===== config.mk =====
export PLATFORM = ihp-sg13g2
export DESIGN_NAME = approx_mult_pipe_flat
export DESIGN_NICKNAME = d
export VERILOG_FILES = /design/src/rtl/approx_mult_pipe_if.sv /design/src/rtl/approx_mult_pipe.sv /design/src/flat_wrapper.sv
export SDC_FILE = /design/constraint.sdc
export NUM_CORES = 1
export LEC_CHECK = 0
export BUFFER_PORTS_ARGS = -buffer_cell sg13g2_buf_4
export CORE_MARGIN = 22
export CORE_UTILIZATION = 60
export CTS_CLUSTER_DIAMETER = 30
export CTS_CLUSTER_SIZE = 4
export DETAILED_ROUTE_END_ITERATION = 12
export PLACE_DENSITY = 0.8
export SYNTH_ARGS = -nofsm -noshare
export SYNTH_HDL_FRONTEND = slang
export SYNTH_SLANG_ARGS = --single-unit

===== constraint.sdc =====
create_clock -name clk -period 2.19 [get_ports clk]
set_clock_uncertainty 0.2 [all_clocks]
set_input_delay 0.1095 -clock clk [delete_from_list [all_inputs] [get_ports clk]]
set_output_delay 0.1095 -clock clk [all_outputs]
set_load 0.02 [all_outputs]

===== src/rtl/approx_mult_pipe_if.sv =====
// Streaming handshake bundle for approx_mult_pipe.
// Ports: in_valid/in_ready/in_a/in_b/in_mode (request), out_valid/out_ready/out_p/out_mode (result).
`timescale 1ns/1ps
interface approx_mult_pipe_if #(
    parameter int WIDTH = 8
);
    logic                 in_valid;
    logic                 in_ready;
    logic [WIDTH-1:0]     in_a;
    logic [WIDTH-1:0]     in_b;
    logic                 in_mode;
    logic                 out_valid;
    logic                 out_ready;
    logic [2*WIDTH-1:0]   out_p;
    logic                 out_mode;

    modport slave (
        input  in_valid, in_a, in_b, in_mode, out_ready,
        output in_ready, out_valid, out_p, out_mode
    );

    modport master (
        output in_valid, in_a, in_b, in_mode, out_ready,
        input  in_ready, out_valid, out_p, out_mode
    );
endinterface


===== src/rtl/approx_mult_pipe.sv =====
// 3-stage pipelined recursive multiplier with per-transaction exact/LOA-approximate recombination.
// Ports: clk, rst (async, active-high), bus (approx_mult_pipe_if.slave);
// with APPROX_ERR_MON_EN defined also err_count[31:0] and err_max[2*WIDTH-1:0].
`timescale 1ns/1ps
module approx_mult_pipe #(
    parameter int WIDTH       = 8,
    parameter int APPROX_BITS = 2
) (
    input  logic                clk,
    input  logic                rst,
    approx_mult_pipe_if.slave   bus
`ifdef APPROX_ERR_MON_EN
    ,
    output logic [31:0]         err_count,
    output logic [2*WIDTH-1:0]  err_max
`endif
);
    localparam int H = WIDTH / 2;
    localparam int K = APPROX_BITS;
    localparam int OW = 3 * H;

    // Lower-part-OR adder for the middle sum; keeps the carry out.
    function automatic logic [WIDTH:0] loa_mid(
        input logic [WIDTH-1:0] x,
        input logic [WIDTH-1:0] y,
        input logic             approx
    );
        logic [WIDTH:0] xe, ye, lo_mask;
        xe      = {1'b0, x};
        ye      = {1'b0, y};
        lo_mask = ({{WIDTH{1'b0}}, 1'b1} << K) - 1'b1;
        if (!approx || K == 0)
            return xe + ye;
        return (((xe >> K) + (ye >> K)) << K) | ((xe | ye) & lo_mask);
    endfunction

    // Same adder for the final recombination; carry out is dropped.
    function automatic logic [OW-1:0] loa_out(
        input logic [OW-1:0] x,
        input logic [OW-1:0] y,
        input logic          approx
    );
        logic [OW-1:0] lo_mask;
        lo_mask = ({{(OW-1){1'b0}}, 1'b1} << K) - 1'b1;
        if (!approx || K == 0)
            return x + y;
        return (((x >> K) + (y >> K)) << K) | ((x | y) & lo_mask);
    endfunction

    logic                s1_valid, s2_valid, s3_valid;
    logic [H-1:0]        s1_ah, s1_al, s1_bh, s1_bl;
    logic                s1_mode, s2_mode, s3_mode;
    logic [WIDTH-1:0]    s2_p1, s2_p4;
    logic [WIDTH:0]      s2_mid;
    logic [2*WIDTH-1:0]  s3_p;

    logic [WIDTH-1:0]    p1, p2, p3, p4;
    logic [WIDTH:0]      mid;
    logic [OW-1:0]       op1, sum;
    logic                s1_load, s2_load, s3_load;

    // Each stage loads when empty or when its content leaves this cycle.
    assign s3_load = !s3_valid || bus.out_ready;
    assign s2_load = !s2_valid || s3_load;
    assign s1_load = !s1_valid || s2_load;

    assign bus.in_ready  = s1_load;
    assign bus.out_valid = s3_valid;
    assign bus.out_p     = s3_p;
    assign bus.out_mode  = s3_mode;

    assign p1  = WIDTH'(s1_ah) * WIDTH'(s1_bh);
    assign p2  = WIDTH'(s1_ah) * WIDTH'(s1_bl);
    assign p3  = WIDTH'(s1_al) * WIDTH'(s1_bh);
    assign p4  = WIDTH'(s1_al) * WIDTH'(s1_bl);
    assign mid = loa_mid(p2, p3, s1_mode);

    assign op1 = {s2_p1, s2_p4[WIDTH-1:H]};
    assign sum = loa_out(op1, {{(H-1){1'b0}}, s2_mid}, s2_mode);

    always_ff @(posedge clk or posedge rst) begin
        if (rst) begin
            s1_valid <= 1'b0;
            s2_valid <= 1'b0;
            s3_valid <= 1'b0;
            s1_ah    <= '0;
            s1_al    <= '0;
            s1_bh    <= '0;
            s1_bl    <= '0;
            s1_mode  <= 1'b0;
            s2_p1    <= '0;
            s2_p4    <= '0;
            s2_mid   <= '0;
            s2_mode  <= 1'b0;
            s3_p     <= '0;
            s3_mode  <= 1'b0;
        end else begin
            if (s1_load) begin
                s1_valid <= bus.in_valid;
                if (bus.in_valid) begin
                    s1_ah   <= bus.in_a[WIDTH-1:H];
                    s1_al   <= bus.in_a[H-1:0];
                    s1_bh   <= bus.in_b[WIDTH-1:H];
                    s1_bl   <= bus.in_b[H-1:0];
                    s1_mode <= bus.in_mode;
                end
            end
            if (s2_load) begin
                s2_valid <= s1_valid;
                if (s1_valid) begin
                    s2_p1   <= p1;
                    s2_p4   <= p4;
                    s2_mid  <= mid;
                    s2_mode <= s1_mode;
                end
            end
            if (s3_load) begin
                s3_valid <= s2_valid;
                if (s2_valid) begin
                    s3_p    <= {sum, s2_p4[H-1:0]};
                    s3_mode <= s2_mode;
                end
            end
        end
    end

`ifdef APPROX_ERR_MON_EN
    logic [2*WIDTH-1:0] s1_ex, s2_ex, s3_ex;
    logic [2*WIDTH-1:0] abs_err;
    logic               out_fire;

    assign out_fire = s3_valid && bus.out_ready;
    assign abs_err  = (s3_ex > s3_p) ? (s3_ex - s3_p) : (s3_p - s3_ex);

    always_ff @(posedge clk or posedge rst) begin
        if (rst) begin
            s1_ex     <= '0;
            s2_ex     <= '0;
            s3_ex     <= '0;
            err_count <= '0;
            err_max   <= '0;
        end else begin
            if (s1_load && bus.in_valid)
                s1_ex <= (2*WIDTH)'(bus.in_a) * (2*WIDTH)'(bus.in_b);
            if (s2_load && s1_valid)
                s2_ex <= s1_ex;
            if (s3_load && s2_valid)
                s3_ex <= s2_ex;
            if (out_fire) begin
                if (s3_p != s3_ex && err_count != 32'hFFFF_FFFF)
                    err_count <= err_count + 32'd1;
                if (abs_err > err_max)
                    err_max <= abs_err;
            end
        end
    end
`endif
endmodule


===== src/flat_wrapper.sv =====
// flat-port wrapper written by rule: the top's interface ports become plain ports
module approx_mult_pipe_flat 
#(
    parameter int WIDTH       = 8,
    parameter int APPROX_BITS = 2
)
  (clk, rst, bus_in_valid, bus_in_a, bus_in_b, bus_in_mode, bus_out_ready, bus_in_ready, bus_out_valid, bus_out_p, bus_out_mode);
  approx_mult_pipe_if #(.WIDTH(WIDTH)) bus_i ();
  input  logic clk;
  input  logic rst;
  input wire logic [$bits(bus_i.in_valid)-1:0] bus_in_valid;
  input wire logic [$bits(bus_i.in_a)-1:0] bus_in_a;
  input wire logic [$bits(bus_i.in_b)-1:0] bus_in_b;
  input wire logic [$bits(bus_i.in_mode)-1:0] bus_in_mode;
  input wire logic [$bits(bus_i.out_ready)-1:0] bus_out_ready;
  output wire logic [$bits(bus_i.in_ready)-1:0] bus_in_ready;
  output wire logic [$bits(bus_i.out_valid)-1:0] bus_out_valid;
  output wire logic [$bits(bus_i.out_p)-1:0] bus_out_p;
  output wire logic [$bits(bus_i.out_mode)-1:0] bus_out_mode;
  assign bus_i.in_valid = bus_in_valid;
  assign bus_i.in_a = bus_in_a;
  assign bus_i.in_b = bus_in_b;
  assign bus_i.in_mode = bus_in_mode;
  assign bus_i.out_ready = bus_out_ready;
  assign bus_in_ready = bus_i.in_ready;
  assign bus_out_valid = bus_i.out_valid;
  assign bus_out_p = bus_i.out_p;
  assign bus_out_mode = bus_i.out_mode;
  approx_mult_pipe #(.WIDTH(WIDTH), .APPROX_BITS(APPROX_BITS)) u_core (.clk(clk), .rst(rst), .bus(bus_i));
endmodule

Yosys cells after proc, flatten, opt, wreduce, memory -nomap -nowiden
Index checks and enable logic that the tools add are counted.
{ "word_totals": {"regBits": 63, "latchBits": 0, "mem_bits_rw": 0, "mem_bits_ro": 0, "memories": 0} }
{ "classes": {"addsub": 4, "n_mul": 4, "n_div": 0, "magnitude_cmp": 0, "n_eq_ne": 0, "shifts": 0, "n_mux": 2, "bitwise_logic": 4, "reduce_logical": 9} }
{ "op_table": {"columns": ["op", "n"], "rows": [
  ["multiplier 4 x 4 -> 8 bit", 4],
  ["adder 12 x 9 -> 12 bit", 1],
  ["2-to-1 mux 12 bit", 1],
  ["bitwise OR 12 x 2 -> 12 bit", 1],
  ["adder 10 x 7 -> 10 bit", 1],
  ["adder 8 x 8 -> 9 bit", 1],
  ["2-to-1 mux 9 bit", 1],
  ["bitwise OR 9 x 2 -> 9 bit", 1],
  ["adder 6 x 6 -> 7 bit", 1],
  ["AND reduction 2 bit", 3],
  ["bitwise OR 2 bit", 2],
  ["zero test 1 bit", 3],
  ["logical OR 1 bit", 3]
]} }

Longest topological paths before layout
Gate-level depths: netlist of the first run.
{ "logic_depth": {"word_depth": 5, "mapped_depth": 14, "mapped_depth_nobuf": 10} }

Worst setup path before layout of the first run
No wires, ideal clock.
{ "synth_path": {"path_type": "reg2reg", "start": "reg u_core.s1_ah[2]", "end": "reg u_core.s2_p1[7]", "setup_ns": 0.119, "arrival_time_ns": 1.584, "t_required_ns": 1.871, "setup_slack_ns": 0.287, "path_stages_with_launch": 14, "path_cell_list": "dfrbpq_1 -> buf_16 -> buf_8 -> buf_2 -> nand2_1 -> and2_1 -> o21ai_1 -> xor2_1 -> nand2_1 -> a221oi_1 -> a21oi_1 -> nand2b_1 -> a21oi_1 -> a21o_1"} }
{ "synth_between": {"elab_chain_len": 1} }
{ "synth_lines": {"columns": ["element", "line", "text"], "rows": [
  ["start, declared", "approx_mult_pipe.sv:51", "logic [H-1:0] s1_ah, s1_al, s1_bh, s1_bl;"],
  ["start signal, assigned", "approx_mult_pipe.sv:101", "s1_ah <= bus.in_a[WIDTH-1:H];"],
  ["multiplier 4 x 4 -> 8 bit", "approx_mult_pipe.sv:72", "assign p1 = WIDTH'(s1_ah) * WIDTH'(s1_bh);"],
  ["end signal, assigned", "approx_mult_pipe.sv:111", "s2_p1 <= p1;"],
  ["end, declared", "approx_mult_pipe.sv:53", "logic [WIDTH-1:0] s2_p1, s2_p4;"]
]} }
Every way passes these cells.
A chain may end at the register's enable or synchronous reset.

Worst setup path after layout of the first run
{ "layout_path": {"start": "reg u_core.s1_bh[0]", "end": "reg u_core.s2_mid[7]"} }
{ "layout_between": {"elab_chain_len": 4, "elab_cells_between_ends": 5, "classes_between": "add/sub (2); mul (1); mux (1); bitwise (1)"} }
{ "layout_lines": {"columns": ["element", "line", "text"], "rows": [
  ["start, declared", "approx_mult_pipe.sv:51", null],
  ["start signal, assigned", "approx_mult_pipe.sv:103", "s1_bh <= bus.in_b[WIDTH-1:H];"],
  ["multiplier 4 x 4 -> 8 bit *", "approx_mult_pipe.sv:74", "assign p3 = WIDTH'(s1_al) * WIDTH'(s1_bh);"],
  ["adder 6 x 6 -> 7 bit", "approx_mult_pipe.sv:34", "return (((xe >> K) + (ye >> K)) << K) | ((xe | ye) & lo_mask);"],
  ["bitwise OR 9 x 2 -> 9 bit", "approx_mult_pipe.sv:34", null],
  ["2-to-1 mux 9 bit *", "approx_mult_pipe.sv:34", null],
  ["end signal, assigned", "approx_mult_pipe.sv:113", "s2_mid <= mid;"],
  ["end, declared", "approx_mult_pipe.sv:54", "logic [WIDTH:0] s2_mid;"]
]} }
Every way passes the cells marked *; elsewhere a longest branch is shown, timed or not.

==> flow_summary.toml, run 1 <==
[floorplan]
chipHeight_um = 173
die-area_um2 = 29800
ioPinCount = 40
start_util = 0.621
coreArea_um2 = 16000
die_w_um = 173
rows = 33
tap_cells = 0

[finish]
seqCellArea_um2 = 3110
multi_input_area_um2 = 6030
area_delta_synth_final_pct = 16.7
final_area_um2 = 11600
nets = 906
stdcell_count = 884
drive_gt1_frac = 0.124
final_common_cell = "nand2_1"
diodes = 0
fillers = 724
mostFrequentLayoutCells = "130 x nand2_1, 104 x o21ai_1, 95 x buf_1"

[synth]
synth-xor-area-share = 0.101
synthSimpleGateAreaFrac = 0.292
synth.distinct_cells = 34
yosysWarningCount = 1
synth_top_flop_cell = "dfrbpq_1"
synth_top_area_cell = "dfrbpq_1"
synth_comb_area_leader = "simple AND/OR/NAND/NOR gates"
synth_seq_area_share = 0.311
muxShareOfSynthArea = 0.0293
synth-compound-area-share = 0.180
avgSynthCellArea_um2 = 13.3
syn_area_um2 = 9920
netlist_instances = 747
ys_seq_elements = 63
synth_area_leaders = "dfrbpq_1 31%, nand2_1 9.8%, o21ai_1 9.5%"
synth.net_count = 768
synth_top_area_frac = 0.311

[route]
drtIter0Drc = 539
routed_via_density = 6.40
vias = 5660
drc = 0
ant_nets = 0
drt_wl_total_mm = 20.5
dr.pass1.iters = 4
wire_per_inst_um = 23.2

[placed_design]
place_hpwl_mm = 15.6
placedInstanceArea_um2 = 10400
gp_congestion = 0.512
io_buffers = 39
place_inst = 811

[setup_path]
worstPathRequired_ps = 2200
worstPathMaxFanout = 7
critPathKind = "reg2reg"
critPathTopFamily = "simple AND/OR/NAND/NOR gates"
cp-start-kind = "flop"
reg2reg_from = "u_core.s1_bh[0]$_DFFE_PP0P_"
r2r_setup_slack_ps = 70
slowest_stage = "dfrbpq_2"
crit_buf_inv = 2
cpPeakStageDelay_ps = 230
reg2reg_to = "u_core.s2_mid[7]$_DFFE_PP0P_"
arrival_ps = 2130
path_cells = "buf_2 > and2_1 > and3_1 > nor2_1 > o21ai_1 > a22oi_1 > o21ai_1 > nand3_1 > a221oi_1 > buf_1 > nand3_1 > nand4_1"
reg2reg_depth = 12
critPathCaptureType = "flop"

[pwr]
ir_drop_mv = 16.4
p_total_mw = 5.02
power_density_nw_per_um2 = 433
leakage_nw = 360

[timing]
setup_violations = 0
period_needed_ps = 2120
slew_viol_final = 0
tns_ps = 0
grt_setup_unrepaired = "yes"
final_hold_viol_count = 0
max_slew_margin = 0.885
timing.final.crit_share = 0.966
drv_fanout = 1
tightest_slew_ps = 289
max_freq_mhz = 473

[cts]
clockBufferDepth = 2
path_clk_slew_ps = 30
cts_htree_levels = 4
numCtsBuffers = 17
clock-sinks = 63
cts_tree = "built"
cts_root_buf = "buf_4"
insertion_delay_ps = 340

[run]
drv_cap = 0

[min_path]
hold_start = "u_core.bus.out_p[7]$_DFFE_PP0P_"
hold-path-endpoint = "u_core.bus.out_p[7]$_DFFE_PP0P_"
hold_class = "reg2reg"
min_path_cells = 2

[grt]
grt_usage = 0.0929
grt_pass1_vias = 5210
grt_max_degree = 17
grt_overflow = 0
antenna_found_initial = 0
grt_pass1_wl_mm = 31.9

[outcome]
outcome = "complete, but fails checks"
violations = "fanout limit"
[stage by stage]
stage                     utilization  setup WS [ps]  hold slack, ps
final                           0.725           74.9            82.8
after global routing            0.725          -94.5            95.2
after CTS                       0.701          0.650            84.7
after detailed placement        0.653          -4.29            74.9
after global placement          0.653           58.1            68.9
after floorplan                     -            287            5.07
[repair_timing]
action                                  CTS  global route
hold buffers                             23             0
endpoints found under the setup margin    1             8
endpoints found under the hold margin    21             0
setup buffers                             0            32
gates resized for setup                   1            40
pin swaps                                 1            30
[worst register-to-register path, stage by stage (launching register included)]
cell      delay, ps
dfrbpq_2        230
buf_2           140
and2_1          150
and3_1          170
nor2_1           80
o21ai_1         110
a22oi_1         140
o21ai_1         190
nand3_1         150
a221oi_1        200
buf_1           110
nand3_1          80
nand4_1          60
[sequential cells by signal (all words and copies together) (netlist names)]
name                  count
u_core.bus.out_p         16
u_core.s2_mid             9
u_core.s2_p1              8
u_core.s2_p4              8
u_core.s1_ah              4
u_core.s1_al              4
u_core.s1_bh              4
u_core.s1_bl              4
u_core.bus.out_mode       1
u_core.bus.out_valid      1
u_core.s1_mode            1
u_core.s1_valid           1
u_core.s2_mode            1
u_core.s2_valid           1
[synthesized netlist by cell type (2+ instances only)]
| master | instances |
|---|---|
| xnor2_1 | 51 |
| nor4_1 | 8 |
| a221oi_1 | 14 |
| a21o_1 | 10 |
| xor2_1 | 18 |
| a22oi_1 | 17 |
| and3_1 | 4 |
| nand2_2 | 2 |
| buf_1 | 32 |
| nand2b_1 | 19 |
| nand3b_1 | 14 |
| nand3_1 | 21 |
| mux2_1 | 16 |
| or4_1 | 2 |
| nand2_1 | 134 |
| and4_1 | 5 |
| nand4_1 | 17 |
| nor2b_1 | 11 |
| buf_2 | 11 |
| inv_1 | 24 |
| nor3_1 | 12 |
| o21ai_1 | 104 |
| a21oi_1 | 36 |
| buf_4 | 5 |
| and2_1 | 28 |
| buf_8 | 12 |
| nor2_1 | 35 |
| or2_1 | 13 |
| or3_1 | 5 |
| dfrbpq_1 | 63 |
[routing by layer]
| layer | global-route usage | share of wire | wire, um |
|---|---|---|---|
| Metal5 | 0 | 0.00059 | 12 |
| Metal4 | 0.00500 | 0.086 | 1770 |
| Metal3 | 0.132 | 0.40 | 8150 |
| Metal2 | 0.250 | 0.52 | 10600 |
[how the worst max path moves through the flow]
| stage | startpoint | end | slack, ps | depth (start not counted) |
|---|---|---|---|---|
| floorplan | u_core.s1_ah[2]$_DFFE_PP0P_ | u_core.s2_p1[7]$_DFFE_PP0P_ | 290 | 13 |
| global route | u_core.s1_bl[1]$_DFFE_PP0P_ | u_core.s2_mid[7]$_DFFE_PP0P_ | -90 | 12 |
| CTS | u_core.s1_bl[1]$_DFFE_PP0P_ | u_core.s2_p4[7]$_DFFE_PP0P_ | 0.7 | 12 |
| finish | u_core.s1_bh[0]$_DFFE_PP0P_ | u_core.s2_mid[7]$_DFFE_PP0P_ | 70 | 12 |
| global placement | u_core.s1_bl[1]$_DFFE_PP0P_ | u_core.s2_p4[7]$_DFFE_PP0P_ | 60 | 12 |
| detailed placement | u_core.s1_bh[1]$_DFFE_PP0P_ | u_core.s2_mid[7]$_DFFE_PP0P_ | -4 | 11 |
[report_power, final]
| part | internal [mW] | switching, mW |
|---|---|---|
| combinational | 0.873 | 1.02 |
| clock | 0.551 | 0.339 |
| sequential | 2.02 | 0.209 |
[area by class of cell]
class	instances	area share
Clock inverter	1	0.000470
Inverter	24	0.0114
Clock buffer	17	0.0338
Sequential cell	63	0.268
Multi-Input combinational cell	599	0.520
Timing Repair Buffer	180	0.165
[cell families after synthesis]
| kind of cell | after synthesis |
|---|---|
| AOI/OAI and AO/OA | 181 |
| xor gates and xnor gates | 69 |
| buffers and inverters | 85 |
| DFF | 63 |
| muxes | 16 |
| and+or+nand+nor | 333 |
(Power assumes the default switching activity.)
==> run 2: changes to the inputs <==
--- a/config.mk
+++ b/config.mk
@@ -5,13 +5,14 @@
 export SDC_FILE = /design/constraint.sdc
 export NUM_CORES = 1
 export LEC_CHECK = 0
+export ABC_AREA = 1
 export BUFFER_PORTS_ARGS = -buffer_cell sg13g2_buf_4
 export CORE_MARGIN = 22
 export CORE_UTILIZATION = 60
 export CTS_CLUSTER_DIAMETER = 30
 export CTS_CLUSTER_SIZE = 4
 export DETAILED_ROUTE_END_ITERATION = 12
-export PLACE_DENSITY = 0.8
+export PLACE_DENSITY = 0.81
 export SYNTH_ARGS = -nofsm -noshare
 export SYNTH_HDL_FRONTEND = slang
 export SYNTH_SLANG_ARGS = --single-unit
==> run 2 against run 1 <==
Compared with the run above:
- core utilization is 0.068 points lower
- maximum frequency is 0.24% higher
- total power is 13% higher
- routed wire length is 27% lower
- first-iteration DRC count is 52% lower
- critical path depth is 9 higher
- critical endpoint is now u_core.s2_mid[8]$_DFFE_PP0P_
- non-clock buffer count is 47 lower
- sequential share of layout area is 3.7 points higher
- the flow still finishes with violations (fanout limit)
==> flow_summary.toml, run 2 <==
[setup_path]
arrival_ps = 2110
critPathKind = "reg2reg"
critPathTopFamily = "simple AND/OR/NAND/NOR gates"
path_common_cell = "nand2_2"
critPathLaunch = "u_core.s1_bh[2]$_DFFE_PP0P_"
slowest_stage = "dfrbpq_2"
worstPathMaxFanout = 6
cpPeakStageDelay_ps = 240
cp-start-kind = "flop"
path_cells = "nand2_2 > inv_2 > nand2_2 > nand3_1 > nand2_2 > nand2_2 > nand3_1 > nand2_2 > buf_1 > nand2_1 > nand3_1 > nand2_1 > nor2_1 > a21oi_2 > o21ai_1 > nand2_2 > nand2_2 > nand2_2 > nand2_2 > nand2_2 > a22oi_1"
critPathCaptureType = "flop"
worstPathRequired_ps = 2190
reg2reg_from = "u_core.s1_bh[2]$_DFFE_PP0P_"
crit_buf_inv = 2

[finish]
seqCellArea_um2 = 3100
final_common_cell = "nand2_1"
largest_reg_flops = 16
area_delta_synth_final_pct = 17.2
final_area_um2 = 10200
stdcell_count = 757
diodes = 0
multi_input_area_um2 = 4820
fillers = 666
nets = 779
fin_util = 0.724
mostFrequentLayoutCells = "102 x nand2_1, 67 x buf_1, 65 x inv_1"
drive_gt1_frac = 0.176

[timing]
tightest_slew_ps = 221
slew_viol_final = 0
drv_fanout = 1
timing.final.crit_share = 0.964
max_slew_margin = 0.912
final_hold_viol_count = 0
period_needed_ps = 2110
setup_violations = 0
grt_setup_unrepaired = "yes"
max_freq_mhz = 474

[pwr]
ir_drop_mv = 14.8
leakage_nw = 314
p_total_mw = 5.66
power_density_nw_per_um2 = 556

[floorplan]
ioPinCount = 40
coreArea_um2 = 14100
die_w_um = 164
tap_cells = 0
chipHeight_um = 164
start_util = 0.618
rows = 31
die-area_um2 = 27000

[synth]
netlist_instances = 632
ys_seq_elements = 63
synth_top_area_frac = 0.355
synth_top_area_cell = "dfrbpq_1"
synth.net_count = 653
synth_area_leaders = "dfrbpq_1 36%, nand2_1 9.4%, xnor2_1 9.4%"
synth_seq_area_share = 0.355
yosysMostFrequentCell = "nand2_1"
syn_area_um2 = 8690
synthTopCellsByCount = "113 x nand2_1, 67 x nor2_1, 65 x inv_1"
avgSynthCellArea_um2 = 13.7
yosysWarningCount = 1
synth.distinct_cells = 32
synth_top_flop_cell = "dfrbpq_1"

[route]
wire_per_inst_um = 19.6
drt_wl_total_mm = 14.9
ant_nets = 0
drtIter0Drc = 258
vias = 4250
dr.pass1.iters = 4
drc = 0
routed_via_density = 5.61

[grt]
grt_pass1_wl_mm = 24.2
grt_usage = 0.0772
grt_overflow = 0
grt_pass1_vias = 4216
grt_max_degree = 17
antenna_found_initial = 0

[cts]
clockBufferDepth = 2
path_clk_slew_ps = 30
cts_htree_levels = 4
clock-sinks = 63
numCtsBuffers = 17
insertion_delay_ps = 330
cts_root_buf = "buf_4"
cts_tree = "built"

[placed_design]
place_hpwl_mm = 11.6
io_buffers = 39
placedInstanceArea_um2 = 9120
place_inst = 688
gp_congestion = 0.492

[outcome]
violations = "fanout limit"
outcome = "complete, but fails checks"

[min_path]
hold_class = "in2reg"
hold_start = "bus_in_valid"

[run]
drv_cap = 0
==> run 2: changes by cell type after synthesis, sizes merged, moves of 13 or more <==
cell,previous run,this run
nand3,21,34
nor2,36,71
or2,14,1
buf,61,26
xor2,18,32
inv,24,69
o21ai,104,15
and2,28,7
nand4,17,2
nand3b,14,0
==> run 2: final timing paths <==
kind	cells after the start	end	slack, ps
worst max-delay path	21	u_core.s2_mid[8]$_DFFE_PP0P_	80
worst min-delay path	4	u_core.s1_valid$_DFFE_PP0P_	90
worst max register to register	21	u_core.s2_mid[8]$_DFFE_PP0P_	80
worst min register to register	2	u_core.bus.out_mode$_DFFE_PP0P_	100
max in group asynchronous	5	u_core.bus.out_p[12]$_DFFE_PP0P_	970
min in group asynchronous	3	u_core.s2_p4[3]$_DFFE_PP0P_	290
==> run 2: kinds of logic (layout without fill, tap and decap cells) <==
logic type      after synthesis  in the layout  share of synthesized area
xor+xnor                     88             88                      0.147
mux                          18             18                     0.0378
simple gates                291            291                      0.275
compound gates               77             77                     0.0885
buf+inv                      95            220                     0.0967
flops                        63             63                      0.355
==> run 2: cell type report <==
type / count / share of cell area
clock buffers: 17 / 0.0385
clock inverters: 1 / 0.000535
inverters: 69 / 0.0385
multi-input cells: 474 / 0.473
flip-flops and latches: 63 / 0.305
repair buffers: 133 / 0.144
==> run 2: through the flow <==
| step | setup WS [ps] | hold slack [ps] | setup TNS (ps) |
|---|---|---|---|
| final | 79.9 | 86.2 | 0 |
| after global routing | -46.0 | 90.0 | -144 |
| after CTS | 35.1 | 75.0 | 0 |
| after detailed placement | 58.7 | 87.7 | 0 |
| after global placement | 152 | 84.0 | 0 |
| after floorplan | 273 | 23.6 | 0 |
==> run 2: timing repair <==
action | 4_1_cts | 5_1_grt
hold endpoints to repair | 23 | 0
endpoints found under the setup margin | 0 | 11
hold buffers | 23 | 0
setup buffers | 0 | 28
gates resized for setup | 0 | 28
==> run 2: worst reg2reg max path: cells and delay by family, from the launching register on <==
family                 cells  stage delay (ps)
AO/OA/AOI/OAI              3              290
flip-flops                 1              240
AND/OR/NAND/NOR           16             1130
buffers and inverters      2              120
==> run 2: routing by layer <==
metal	wire (um)	global-route usage
Metal2	8090	0.207
Metal3	5870	0.113
Metal4	908	0.00103
Metal5	0	0
==> run 2: where the power goes <==
part	total, mW	switching (mW)	internal (mW)
Sequential	2.30	0.189	2.11
Clock	0.864	0.314	0.550
Combinational	2.50	1.32	1.17
==> run 3: changes to the inputs <==
--- a/config.mk
+++ b/config.mk
@@ -7,7 +7,7 @@
 export LEC_CHECK = 0
 export ABC_AREA = 1
 export BUFFER_PORTS_ARGS = -buffer_cell sg13g2_buf_4
-export CORE_MARGIN = 22
+export CORE_MARGIN = 20
 export CORE_UTILIZATION = 60
 export CTS_CLUSTER_DIAMETER = 30
 export CTS_CLUSTER_SIZE = 4
==> run 3 against run 2 <==
Compared with the run above:
- the flow still finishes with violations (fanout limit)
- first-iteration DRC count shrank 0.78%
- clock-buffer cell count is the same
- via count shrank 0.61%
- setup slack gained 21 ps
- total power grew 0.93%
- die area shrank 4.8%
- sequential share of layout area grew 0.072 points
- clock power grew 2.7%
- critical path depth shrank 9
- largest power group unchanged
==> flow_summary.toml, run 3 (synthesis gave the netlist of run 2 again) <==
[outcome]
outcome = "complete, but fails checks"
violations = "fanout limit"

[timing]
final_hold_viol_count = 0
slew_viol_final = 0
drv_fanout = 1
grt_setup_unrepaired = "yes"
setup_violations = 0
tightest_slew_ps = 239
timing.final.crit_share = 0.954
max_slew_margin = 0.905
max_freq_mhz = 479
period_needed_ps = 2090

[finish]
mostFrequentLayoutCells = "106 x nand2_1, 64 x inv_1, 63 x nor2_1"
diodes = 0
multi_input_area_um2 = 4820
area_delta_synth_final_pct = 17.0
fillers = 673
drive_gt1_frac = 0.179
final_common_cell = "nand2_1"
final_area_um2 = 10200
seqCellArea_um2 = 3110
largest_reg_flops = 16
nets = 775

[route]
wl_metal3_mm = 6.03
drtIter0Drc = 256
vias = 4224
wire_per_inst_um = 20.2
metal4_length_um = 595
ant_nets = 0
wl_metal2_mm = 8.56
dr.pass1.iters = 4
routed_via_density = 5.61
drc = 0
drt_wl_total_mm = 15.2

[cts]
cts_root_buf = "buf_4"
clockBufferDepth = 2
insertion_delay_ps = 330
cts_htree_levels = 4
clock-sinks = 63
path_clk_slew_ps = 30
numCtsBuffers = 17
cts_tree = "built"

[grt]
grt_usage = 0.0808
grt_pass1_vias = 4133
grt_max_degree = 17
grt_pass1_wl_mm = 24.5
grt_overflow = 0
antenna_found_initial = 0

[floorplan]
rows = 31
coreArea_um2 = 14100
start_util = 0.618
chipHeight_um = 160
ioPinCount = 40
tap_cells = 0
die_w_um = 160
die-area_um2 = 25700

[pwr]
seq_power_share = 0.402
p_total_mw = 5.72
combPwrFrac = 0.443
ir_drop_mv = 8.69
sw_frac_of_total = 0.329
leakage_nw = 316
clockPowerShare = 0.155
p_switching_mw = 1.88
power_density_nw_per_um2 = 563
internal-power_mw = 3.84

[setup_path]
critPathCaptureType = "flop"
reg2reg_to = "u_core.s2_p4[6]$_DFFE_PP0P_"
r2r_setup_slack_ps = 100
critPathLaunch = "u_core.s1_bl[2]$_DFFE_PP0P_"
reg2reg_from = "u_core.s1_bl[2]$_DFFE_PP0P_"
cp-start-kind = "flop"
reg2reg_depth = 12
arrival_ps = 2100
worstPathRequired_ps = 2200
critPathKind = "reg2reg"
cpPeakStageDelay_ps = 200
path_cells = "buf_2 > nand2_1 > xor2_1 > xor2_1 > xor2_1 > xnor2_1 > xnor2_1 > a21oi_1 > o21ai_1 > a21o_1 > xnor2_1 > a21oi_1"
slowest_stage = "dfrbpq_2"
worstPathMaxFanout = 5

[min_path]
hold_class = "in2reg"
hold-path-endpoint = "u_core.s1_valid$_DFFE_PP0P_"
min_path_cells = 4
hold_start = "bus_in_valid"

[placed_design]
placedInstanceArea_um2 = 9080
place_hpwl_mm = 11.6
io_buffers = 39
gp_congestion = 0.504

[run]
drv_cap = 0
## run 3: worst max-delay path by stage
stage,to,slack [ps],cells after the start
floorplan,u_core.s2_mid[7]$_DFFE_PP0P_,270,17
finish,u_core.s2_p4[6]$_DFFE_PP0P_,100,12
global placement,u_core.s2_p1[6]$_DFFE_PP0P_,130,12
detailed placement,u_core.s2_p1[6]$_DFFE_PP0P_,40,12
global route,u_core.s2_p4[6]$_DFFE_PP0P_,-30,12
CTS,u_core.bus.out_p[15]$_DFFE_PP0P_,20,18
## run 3: layout make-up
cell class	count	area share
multi-input combinational	474	0.474
sequential	63	0.306
timing repair buffer	129	0.143
inverter	69	0.0388
clock buffer	17	0.0386
clock inverter	1	0.000536
## run 3: power groups by stage
stage	sequential [mW]	combinational [mW]	clock (mW)
after detailed placement	2.31	2.35	0
after global routing	2.33	2.81	0.953
final	2.30	2.53	0.887
after global placement	2.30	2.27	0
after CTS	2.30	2.39	0.908
after floorplan	2.32	1.83	0
## run 3: what timing repair did
item                       CTS  global route
hold endpoints to repair    25             0
setup buffers                0            29
hold buffers                23             0
setup endpoints to repair    0            13
gates resized for setup      0            32
## run 3: worst max-delay path: cells and delay by family, from the launching register on
kind | cells | cell delay (ps)
xor+xnor | 6 | 890
compound gates | 4 | 480
flops | 1 | 200
buf+inv | 1 | 110
simple gates | 1 | 100
## run 3: layer usage
layer   part of all wire  vias up  track usage
Metal5                 0        -            0
Metal4             0.039        0     0.000706
Metal3              0.40      112        0.119
Metal2              0.56     1836        0.215
Metal1                 -     2276            -
## run 3: through the flow
stage	hold slack, ps	utilization	std cells	TNS, ps	worst slack, ps
after floorplan	23.6	-	632	0	273
after global placement	81.6	0.646	683	0	132
after detailed placement	86.8	0.646	683	0	43.8
after CTS	8.69	0.701	724	0	17.0
after global routing	44.7	0.723	753	-60.5	-30.4
final	19.8	0.723	753	0	101
